**src/rtl/udcnt_seq.sv**
```systemverilog
// udcnt_seq: up/down triangle sweep counter between captured limits lo_r and hi_r.
// One triangle then a done pulse (mode 0), or repeated triangles until stop (mode 1).
module udcnt_seq #(
   parameter int N = 4
) (
   input  logic         clk,
   input  logic         rst,
   input  logic         start,
   input  logic         stop,
   input  logic         mode,
   input  logic [N-1:0] lo,
   input  logic [N-1:0] hi,
   output logic [N-1:0] q,
   output logic         ud,
   output logic         busy,
   output logic         done,
   output logic         err,
   output logic [7:0]   laps
);

   typedef enum logic [1:0] {IDLE, UP, DOWN, DONE} state_t;

   localparam logic [N-1:0] ONE = {{(N-1){1'b0}}, 1'b1};

   state_t       state_reg, state_next;
   logic [N-1:0] q_reg, q_next;
   logic [N-1:0] lo_r, lo_next;
   logic [N-1:0] hi_r, hi_next;
   logic         mode_r, mode_next;
   logic [7:0]   laps_reg, laps_next;
   logic         err_reg, err_next;

   // state and datapath registers; reset clears everything at once
   always_ff @(posedge clk or posedge rst) begin
      if (rst) begin
         state_reg <= IDLE;
         q_reg     <= '0;
         lo_r      <= '0;
         hi_r      <= '0;
         mode_r    <= 1'b0;
         laps_reg  <= 8'd0;
         err_reg   <= 1'b0;
      end else begin
         state_reg <= state_next;
         q_reg     <= q_next;
         lo_r      <= lo_next;
         hi_r      <= hi_next;
         mode_r    <= mode_next;
         laps_reg  <= laps_next;
         err_reg   <= err_next;
      end
   end

   // next-state and datapath update; stop outranks the limit turns
   always_comb begin
      state_next = state_reg;
      q_next     = q_reg;
      lo_next    = lo_r;
      hi_next    = hi_r;
      mode_next  = mode_r;
      laps_next  = laps_reg;
      err_next   = 1'b0;
      case (state_reg)
         IDLE: begin
            if (start) begin
               if (lo < hi) begin
                  lo_next    = lo;
                  hi_next    = hi;
                  mode_next  = mode;
                  q_next     = lo;
                  laps_next  = 8'd0;
                  state_next = UP;
               end else begin
                  err_next = 1'b1;
               end
            end
         end
         UP: begin
            if (stop) begin
               state_next = IDLE;
            end else if (q_reg == hi_r) begin
               // turn at the peak without a hold cycle
               q_next     = q_reg - ONE;
               state_next = DOWN;
            end else begin
               q_next = q_reg + ONE;
            end
         end
         DOWN: begin
            if (stop) begin
               state_next = IDLE;
            end else if (q_reg == lo_r) begin
               laps_next = laps_reg + 8'd1;
               if (mode_r) begin
                  q_next     = lo_r + ONE;
                  state_next = UP;
               end else begin
                  state_next = DONE;
               end
            end else begin
               q_next = q_reg - ONE;
            end
         end
         DONE: begin
            state_next = IDLE;
         end
         default: begin
            state_next = IDLE;
         end
      endcase
   end

   assign q    = q_reg;
   assign laps = laps_reg;
   assign err  = err_reg;
   assign ud   = (state_reg == DOWN);
   assign busy = (state_reg == UP) || (state_reg == DOWN);
   assign done = (state_reg == DONE);

endmodule

```
**config.mk**
```make
export PLATFORM = ihp-sg13g2
export DESIGN_NAME = udcnt_seq
export DESIGN_NICKNAME = d
export VERILOG_FILES = /design/src/rtl/udcnt_seq.sv
export SDC_FILE = /design/constraint.sdc
export NUM_CORES = 1
export LEC_CHECK = 0
export ABC_AREA = 1
export BUFFER_PORTS_ARGS = -buffer_cell sg13g2_buf_2
export CAP_MARGIN = 20
export CORE_MARGIN = 20
export CORE_UTILIZATION = 35
export CTS_CLUSTER_DIAMETER = 120
export DETAILED_ROUTE_END_ITERATION = 8
export GPL_TIMING_DRIVEN = 0
export PLACE_DENSITY_LB_ADDON = 0.3
export SLEW_MARGIN = 40
export SYNTH_ARGS = -nofsm -noshare
export SYNTH_HDL_FRONTEND = slang
export SYNTH_SLANG_ARGS = --single-unit
```
**constraint.sdc**
```tcl
create_clock -name clk -period 1.1 [get_ports clk]
set_input_delay 0.11 -clock clk [delete_from_list [all_inputs] [get_ports clk]]
set_output_delay 0.11 -clock clk [all_outputs]
set_load 0.02 [all_outputs]
```
==> results of run 1 <==
## layer usage
metal   up-vias  global-route usage (%)  share of wire (%)
Metal4        0                       0               0.71
Metal2      602                    11.8                 59
Metal1      783                       -                  -
Metal5        -                       0                  0
Metal3       10                    6.55                 40
## power breakdown
part | switching [uW] | total (uW) | internal [uW]
clock network | 188 | 356 | 168
logic | 864 | 1700 | 837
registers | 194 | 1790 | 1600
total | 1250 | 3850 | 2600
## worst paths after layout
check / endpoint / depth (start not counted) / slack (ns) / start
max in group asynchronous: err$_DFF_PP0_ / 4 / 0.47 / rst
max reg2reg: state_reg[0]$_DFFE_PP0P_ / 9 / 0.03 / q[3]$_DFFE_PP0P_
max: state_reg[0]$_DFFE_PP0P_ / 9 / 0.03 / q[3]$_DFFE_PP0P_
min in group asynchronous: q[1]$_DFFE_PP0P_ / 3 / 0.31 / rst
min reg2reg: laps[2]$_DFFE_PP0P_ / 2 / 0.30 / laps[2]$_DFFE_PP0P_
min: mode_r$_DFFE_PP0P_ / 2 / 0.11 / mode
## worst max-delay path, stage by stage, from the launching register on
cell and delay [ns]:
dfrbpq_2 0.22, buf_16 0.08, xnor2_1 0.08, nand2_1 0.07
nor2_2 0.11, nand2_2 0.10, nand2_2 0.13, inv_2 0.06
buf_1 0.07, nand2_1 0.03
## placed cells by master, fill, tap and decap left out, types with 5 or more instances in the layout
cell type,n
buf_4,6
dfrbpq_1,14
buf_2,31
o21ai_1,11
a21oi_1,7
a21oi_2,5
xor2_1,7
nor2_1,13
dfrbpq_2,10
mux2_1,6
inv_1,16
buf_1,30
nand2_2,7
nand2_1,52
xnor2_1,13
nand3_1,14
nand2b_1,5
## logic make-up (layout without fill, tap and decap cells)
logic type,after synthesis,in the layout,share of synthesized area [%]
AO/OA/AOI/OAI,23,23,7.59
XOR/XNOR,20,20,10.3
buffers and inverters,22,90,7.40
flip-flops,24,24,41.7
multiplexers,6,6,3.86
AND/OR/NAND/NOR,103,103,29.2
## per-stage QoR
stage	hold slack [ns]	setup TNS (ns)	area, um2
final	0.109	0	3510
after global routing	0.0919	-0.212	3510
after CTS	0.0985	0	3250
after detailed placement	0.290	-4.22	3120
after global placement	0.281	-0.402	3080
after floorplan	0.230	0	2820
## area by class of cell
type / count / area (um2) / area share [%]
Inverter: 18 / 102 / 2.90
Sequential cell: 24 / 1190 / 34.0
Clock buffer: 5 / 72.6 / 2.07
Multi-Input combinational cell: 152 / 1490 / 42.4
Buffer: 4 / 107 / 3.05
Timing Repair Buffer: 63 / 546 / 15.6
## what timing repair did
action                                  in CTS  in global routing
pin swaps                                    4                  8
gates resized for setup                      9                 18
endpoints found under the setup margin      20                 15
setup buffers                                4                 25
==> metrics.txt, run 1 <==
CTS tree built; Final Critical Period ~1.1 ns; startpoint types register; Worst Tran Pin Value roughly 0.25 ns; crit end category register; vias in the first global route 1357; Worst VDD drop about 0.0053 V; max-fanout violation count 0; n_taps 0; die span in y around 130 um; outcome finished, final reports clean; Clock Latency Late Sink about 0.2 ns; syn avg cell area 14.2 um2; synthesis-to-layout area growth 24.4%; Root Driver buf_4; syn_nets around 210; fmax 938 MHz; share of cells above drive strength 1 between 20% and 30%; Setup Viol. Count Final 0; Diodes inserted 0; clock transition at the registers of the reported paths 0.05 ns; Die X 130 um; vias per inst ~5.2; Worst Slack Setup Final 0.0339 ns; Post-CTS Hold Buffers 0; Worst Setup Path Type register to register; total power 3850 uW; GRT Overall Usage about 4.4%; Slew Limit Fails 0; initial antenna violation count 0; Critical Path AT ~1.1 ns; distinct cell type count after synthesis 23; routed vias ~1400; Post-Route WL about 5500 um; Metal4 WL roughly 39 um; DPL Wire Length around 4000 um; gp weighted congestion ~0.48; Pwr Density 1100 nW/um2; Avg WL per Cell about 21 um; yosys warns 1; final period utilization between 90% and 100%; Rows 23; Largest register FFs 8; die area approximately 17000 um2; Core Area approximately 7800 um2; initial core utilization approximately 36%; Post-DRT Antenna Nets 0; Static Leak approximately 0.28 uW; Metal3 WL about 2200 um; count leader, synth nand2_1; number of top-level pins 29; Syn Inst Count a little under 200; Inst Count DP between 200 and 250; WP data required 1.17 ns; H-tree levels 2; cell accounting for the most synthesized area dfrbpq_1; total gr overflow 0; top post-synthesis cells by count nand2_1, dfrbpq_1, inv_1, nor2_1, nand3_1; Final Hold Fails 0; Max Root-Sink Buffers 2; Worst Clk Skew ~0.0076 ns; wl on Metal2 between 3000 and 4000 um; pin count of the biggest net entering global routing 9; Place WS -0.375 ns; Max-slew headroom between 90% and 100%; first-pass GRT wire length 8380 um; Mapped Area around 2800 um2; Filler cells between 500 and 600; part of the Yosys area used for sequential elements about two fifths; post-layout util 45.2%; TritonCTS Buffers 5; Main synth FF type dfrbpq_1; worst hold path class input port to register; post-synth top area share 41.7%; max cap viols 0; clock sinks 24; First DRT Iteration DRCs 60; RSZ-0062 raised after global routing true; top post-synthesis cells by area dfrbpq_1, nand2_1, xnor2_1; Pre-Repair DR Iteration Count 4; Final Non-Filler Cells 266; Port Buf Inserts 28; #FFs+latches synth 24; # DRC 0; crit path max fanout 8; Net count, final approximately 280
Power figures use the tool's default switching activity.
==> run 2: changes to the inputs <==
==> constraint.sdc (replaced) <==
create_clock -name clk -period 1.2 [get_ports clk]
set_input_delay 0.12 -clock clk [delete_from_list [all_inputs] [get_ports clk]]
set_output_delay 0.12 -clock clk [all_outputs]
set_load 0.02 [all_outputs]
==> metrics.txt, run 2 (synthesized netlist as in run 1, its figures left out) <==
outcome finished, final reports clean (unchanged); share of cells above drive strength 1 21.7% (was 27.4%); post-layout util 42.1% (was 45.2%); total gr overflow 0 (unchanged); Final Critical Period 1.15 ns (was 1.07 ns); CP cell instances nor3_2 > nand3_1 > buf_8 > buf_4 > buf_4 > buf_2 > mux2_1 (was buf_16 > xnor2_1 > nand2_1 > nor2_2 > nand2_2 > nand2_2 > inv_2 > buf_1 > nand2_1); CTS tree built (unchanged); Metal3 WL 2160 um (was 2230 um); first-pass GRT wire length 8320 um (was 8380 um); slowest CP cell dfrbpq_2 (unchanged); number of top-level pins 29 (unchanged); Worst Path Buf+Inv 4 (was 3); Final Hold Fails 0 (unchanged); Post-DRT Antenna Nets 0 (unchanged); placed cell area 3120 um2 (unchanged); die area 16800 um2 (unchanged); First DRT Iteration DRCs 43 (was 60); Max Root-Sink Buffers 2 (unchanged); Largest register FFs 8 (unchanged); Worst Tran Pin Value 0.251 ns (was 0.245 ns); synthesis-to-layout area growth 15.7% (was 24.4%); Slew Limit Fails 0 (unchanged); fmax 868 MHz (was 938 MHz); initial core utilization 36.3% (unchanged); # DRC 0 (unchanged); WP data required 1.28 ns (was 1.17 ns); routed vias 1319 (was 1395); delay-heaviest family, CP buffers and inverters (was simple AND/OR/NAND/NOR gates); Highest Signal Layer Metal4 (unchanged); Die X 130 um (unchanged); clock transition at the registers of the reported paths 0.05 ns (about the same); Worst VDD drop 0.00699 V (was 0.00529 V); GRT Overall Usage 4.38% (was 4.41%); initial antenna violation count 0 (unchanged); commonest non-fill, non-tap cell in the layout nand2_1 (unchanged); die span in y 130 um (unchanged); clock sinks 24 (unchanged); Port Buf Inserts 28 (unchanged); final period utilization 96.0% (was 96.9%); Core Area 7760 um2 (unchanged); total power 3330 uW (was 3850 uW); Filler cells 511 (was 504); Net count, final 259 (was 281); worst hold path class input port to register (unchanged); max-fanout violation count 0 (unchanged); DPL Wire Length 4110 um (unchanged); vias in the first global route 1339 (was 1357); Clock Latency Late Sink 0.19 ns (was 0.20 ns); gp weighted congestion 0.481 (unchanged); crit end category register (unchanged); Pwr Density 1020 nW/um2 (was 1100 nW/um2); Crit path largest cell delay 0.20 ns (was 0.22 ns); Worst Clk Skew 0.00739 ns (was 0.00760 ns); H-tree levels 2 (unchanged); Post-CTS Hold Buffers 0 (unchanged); Rows 23 (unchanged); Root Driver buf_4 (unchanged); vias per inst 5.41 (was 5.24); Setup Viol. Count Final 0 (unchanged); pin count of the biggest net entering global routing 9 (unchanged); most frequent cells in the layout nand2_1, buf_2, dfrbpq_1, inv_1, nor2_1 (was nand2_1, buf_2, buf_1, inv_1); Post-Route WL 5220 um (was 5520 um); Avg WL per Cell 21.4 um (was 20.8 um); TritonCTS Buffers 5 (unchanged); crit-path most repeated cell buf_4; Worst Setup Path Type register to register (unchanged); Pre-Repair DR Iteration Count 4 (unchanged); Sum Neg Setup Slack 0 ns (unchanged); Diodes inserted 0 (unchanged); Static Leak 0.292 uW (was 0.279 uW); n_taps 0 (unchanged); Max-slew headroom 90.0% (was 90.2%); Metal4 WL 54 um (was 39 um); Critical Path AT 1.24 ns (was 1.14 ns); finished layout cell area 3260 um2 (was 3510 um2); max cap viols 0 (unchanged); crit path max fanout 8 (unchanged); Fin Hold WS 0.118 ns (was 0.109 ns); wl on Metal2 3010 um (was 3250 um); startpoint types register (unchanged)
## run 2: power breakdown
part | switching [uW] | internal, uW | total, uW
logic | 709 | 658 | 1370
clock network | 174 | 154 | 328
registers | 186 | 1450 | 1640
## run 2: final cells by class
type | count | area [um2] | area share (%)
plain buffers | 4 | 107 | 3.28
clock buffers | 5 | 72.6 | 2.22
inverters | 18 | 102 | 3.11
multi-input cells | 152 | 1440 | 44.2
flip-flops and latches | 24 | 1180 | 36.2
repair buffers | 41 | 357 | 11.0
## run 2: metal layers
layer   global-route usage (%)  vias up
Metal1                       -      741
Metal2                    11.7      568
Metal3                    6.48       10
Metal4                       0        0
Metal5                       0        -
## run 2: metrics by stage
step                      instances  setup WS [ns]
after floorplan                 198          0.103
after global placement          226         0.0317
after detailed placement        232         -0.285
after CTS                       237        0.00339
after global routing            244      -0.000320
final                           244         0.0476
## run 2: timing repair
item | in CTS | in global routing
endpoints found under the setup margin | 17 | 17
setup buffers | 0 | 7
resized for setup | 4 | 3
pin swaps | 1 | 4
## run 2: worst register-to-register path: cells and delay by family, from the launching register on
kind                   cells  stage delay, ns
muxes                      1            0.14
DFF                        1            0.20
buffers and inverters      4            0.41
and+or+nand+nor            2            0.29
## run 2: path summary, 6_finish.rpt
check / startpoint / end / slack (ns) / cells past startpoint
max: state_reg[0]$_DFFE_PP0P_ / hi_r[1]$_DFFE_PP0P_ / 0.05 / 7
min: mode / mode_r$_DFFE_PP0P_ / 0.12 / 2
max reg2reg: state_reg[0]$_DFFE_PP0P_ / hi_r[1]$_DFFE_PP0P_ / 0.05 / 7
min reg2reg: laps[2]$_DFFE_PP0P_ / laps[2]$_DFFE_PP0P_ / 0.30 / 2
max in group asynchronous: rst / err$_DFF_PP0_ / 0.57 / 4
min in group asynchronous: rst / q[3]$_DFFE_PP0P_ / 0.30 / 3
==> run 3: changes to the inputs <==
--- a/config.mk
+++ b/config.mk
@@ -8,11 +8,14 @@
 export ABC_AREA = 1
 export BUFFER_PORTS_ARGS = -buffer_cell sg13g2_buf_2
 export CAP_MARGIN = 20
+export CELL_PAD_IN_SITES_DETAIL_PLACEMENT = 2
+export CELL_PAD_IN_SITES_GLOBAL_PLACEMENT = 2
 export CORE_MARGIN = 20
-export CORE_UTILIZATION = 35
+export CORE_UTILIZATION = 36
 export CTS_CLUSTER_DIAMETER = 120
 export DETAILED_ROUTE_END_ITERATION = 8
 export GPL_TIMING_DRIVEN = 0
+export HOLD_SLACK_MARGIN = 0.12
 export PLACE_DENSITY_LB_ADDON = 0.3
 export SLEW_MARGIN = 40
 export SYNTH_ARGS = -nofsm -noshare
==> metrics.txt, run 3 (synthesized netlist as in run 1, its figures left out) <==
outcome finished, final reports clean (unchanged); Largest register FFs 8 (unchanged); CTS tree built (unchanged); WP data required 1.28 ns (about the same); total gr overflow 0 (unchanged); Place WS -0.386 ns (was -0.285 ns); Avg WL per Cell 24.0 um (was 21.4 um); vias in the first global route 1480 (was 1339); max-fanout violation count 0 (unchanged); delay-heaviest family, CP buffers and inverters (unchanged); Worst Tran Pin Value 0.256 ns (was 0.251 ns); initial core utilization 38.4% (was 36.3%); most frequent cells in the layout nand2_1, buf_2, dfrbpq_1, inv_1, nor2_1 (unchanged); vias per inst 5.44 (was 5.41); first-pass GRT wire length 9330 um (was 8320 um); worst hold path class input port to register (unchanged); crit path max fanout 8 (unchanged); Max Root-Sink Buffers 2 (unchanged); Worst Clk Skew 0.00428 ns (was 0.00739 ns); Net count, final 264 (was 259); routed vias 1355 (was 1319); Clock Latency Late Sink 0.19 ns (about the same); Final Hold Fails 0 (unchanged); startpoint types input port (was register); Final Critical Period 1.12 ns (was 1.15 ns); Post-Route WL 5960 um (was 5220 um); Slew Limit Fails 0 (unchanged); Max-slew headroom 89.8% (was 90.0%); Critical Path AT 1.20 ns (was 1.24 ns); Fin Hold WS 0.142 ns (was 0.118 ns); die span in y 129 um (was 130 um); DPL Wire Length 4760 um (was 4110 um); crit end category register (unchanged); Pre-Repair DR Iteration Count 4 (unchanged); clock transition at the registers of the reported paths 0.04 ns (was 0.05 ns); First DRT Iteration DRCs 33 (was 43); Worst Slack Setup Final 0.0753 ns (was 0.0476 ns); H-tree levels 2 (unchanged); max cap viols 0 (unchanged); fmax 889 MHz (was 868 MHz); number of top-level pins 29 (unchanged); Worst Path Buf+Inv 6 (was 4); share of cells above drive strength 1 22.9% (was 21.7%); crit-path most repeated cell buf_4 (unchanged); die area 16500 um2 (was 16800 um2); Die X 129 um (was 130 um); gp weighted congestion 0.486 (was 0.481); Worst VDD drop 0.0101 V (was 0.00699 V); GRT Overall Usage 5.17% (was 4.38%); Core Area 7340 um2 (was 7760 um2); Pwr Density 1030 nW/um2 (was 1020 nW/um2); TritonCTS Buffers 5 (unchanged); n_taps 0 (unchanged); Setup Viol. Count Final 0 (unchanged); Port Buf Inserts 28 (unchanged); pin count of the biggest net entering global routing 9 (unchanged); Static Leak 0.259 uW (was 0.292 uW); Post-DRT Antenna Nets 0 (unchanged); Final Non-Filler Cells 249 (was 244); final period utilization 93.7% (was 96.0%); Worst Setup Path Type input port to register (was register to register); slowest CP cell mux2_1 (was dfrbpq_2); total power 3430 uW (was 3330 uW); Root Driver buf_4 (unchanged); Inst Count DP 232 (unchanged); CP cell instances buf_2 > inv_2 > nor2_2 > nand2b_1 > nor2_1 > nand2_1 > nand3_1 > buf_8 > buf_4 > buf_4 > buf_4 > mux2_1 (was nor3_2 > nand3_1 > buf_8 > buf_4 > buf_4 > buf_2 > mux2_1); clock sinks 24 (unchanged); Crit path largest cell delay 0.16 ns (was 0.20 ns); commonest non-fill, non-tap cell in the layout nand2_1 (unchanged); synthesis-to-layout area growth 18.2% (was 15.7%); # DRC 0 (unchanged); initial antenna violation count 0 (unchanged); Diodes inserted 0 (unchanged); Rows 22 (was 23)
-- run 3: cell count changes in the layout (fill, tap and decap cells not counted), moves of 2 or more --
| cell | delta |
|---|---|
| dfrbpq_2 | +2 |
| dlygate4sd3_1 | +2 |
| buf_1 | +3 |
| dfrbpq_1 | -2 |
-- run 3: area by class of cell --
type                       instances  area, um2
clock buffer                       5       72.6
buffer                             4        107
fill                             508       4010
inverter                          18        102
multi-input combinational        152       1450
timing repair buffer              46        417
sequential                        24       1180
-- run 3: per-stage QoR --
step / TNS, ns / instance area [um2] / utilization [%]
floorplan: 0 / 2820 / -
global placement: -0.0468 / 3080 / 41.9
detailed placement: -3.69 / 3120 / 42.5
CTS: -0.0190 / 3240 / 44.1
global route: -0.00278 / 3330 / 45.4
finish: 0 / 3330 / 45.4
-- run 3: power breakdown --
part | internal (uW) | switching (uW)
logic | 695 | 762
registers | 1460 | 197
clock network | 154 | 168
-- run 3: path summary, 6_finish.rpt --
kind,end,start,slack [ns],cells past startpoint
setup / recovery,hi_r[1]$_DFFE_PP0P_,lo[3],0.08,12
hold / removal,hi_r[1]$_DFFE_PP0P_,hi[1],0.14,2
setup reg to reg,hi_r[1]$_DFFE_PP0P_,state_reg[1]$_DFFE_PP0P_,0.08,7
hold reg to reg,laps[2]$_DFFE_PP0P_,laps[2]$_DFFE_PP0P_,0.30,2
max in group asynchronous,laps[6]$_DFFE_PP0P_,rst,0.55,4
min in group asynchronous,q[2]$_DFFE_PP0P_,rst,0.32,3
-- run 3: per-layer routing --
metal	wire (um)	up-vias	global-route usage, %
Metal1	-	749	-
Metal2	3470	601	13.0
Metal3	2470	5	8.20
Metal4	31	0	0
Metal5	0	-	0
-- run 3: timing repair --
item,4_1_cts,5_1_grt
cloned,0,0
hold endpoints to repair,2,0
hold buffers,2,0
setup buffers,0,10
pin swaps,0,3
endpoints found under the setup margin,11,12
resized for setup,5,7
-- run 3: worst reg2reg max path, delay by kind of cell (launching register included) --
family                 cells  stage delay [ns]
multiplexers               1             0.13
flip-flops                 1             0.22
AND/OR/NAND/NOR            2             0.25
buffers and inverters      4             0.40
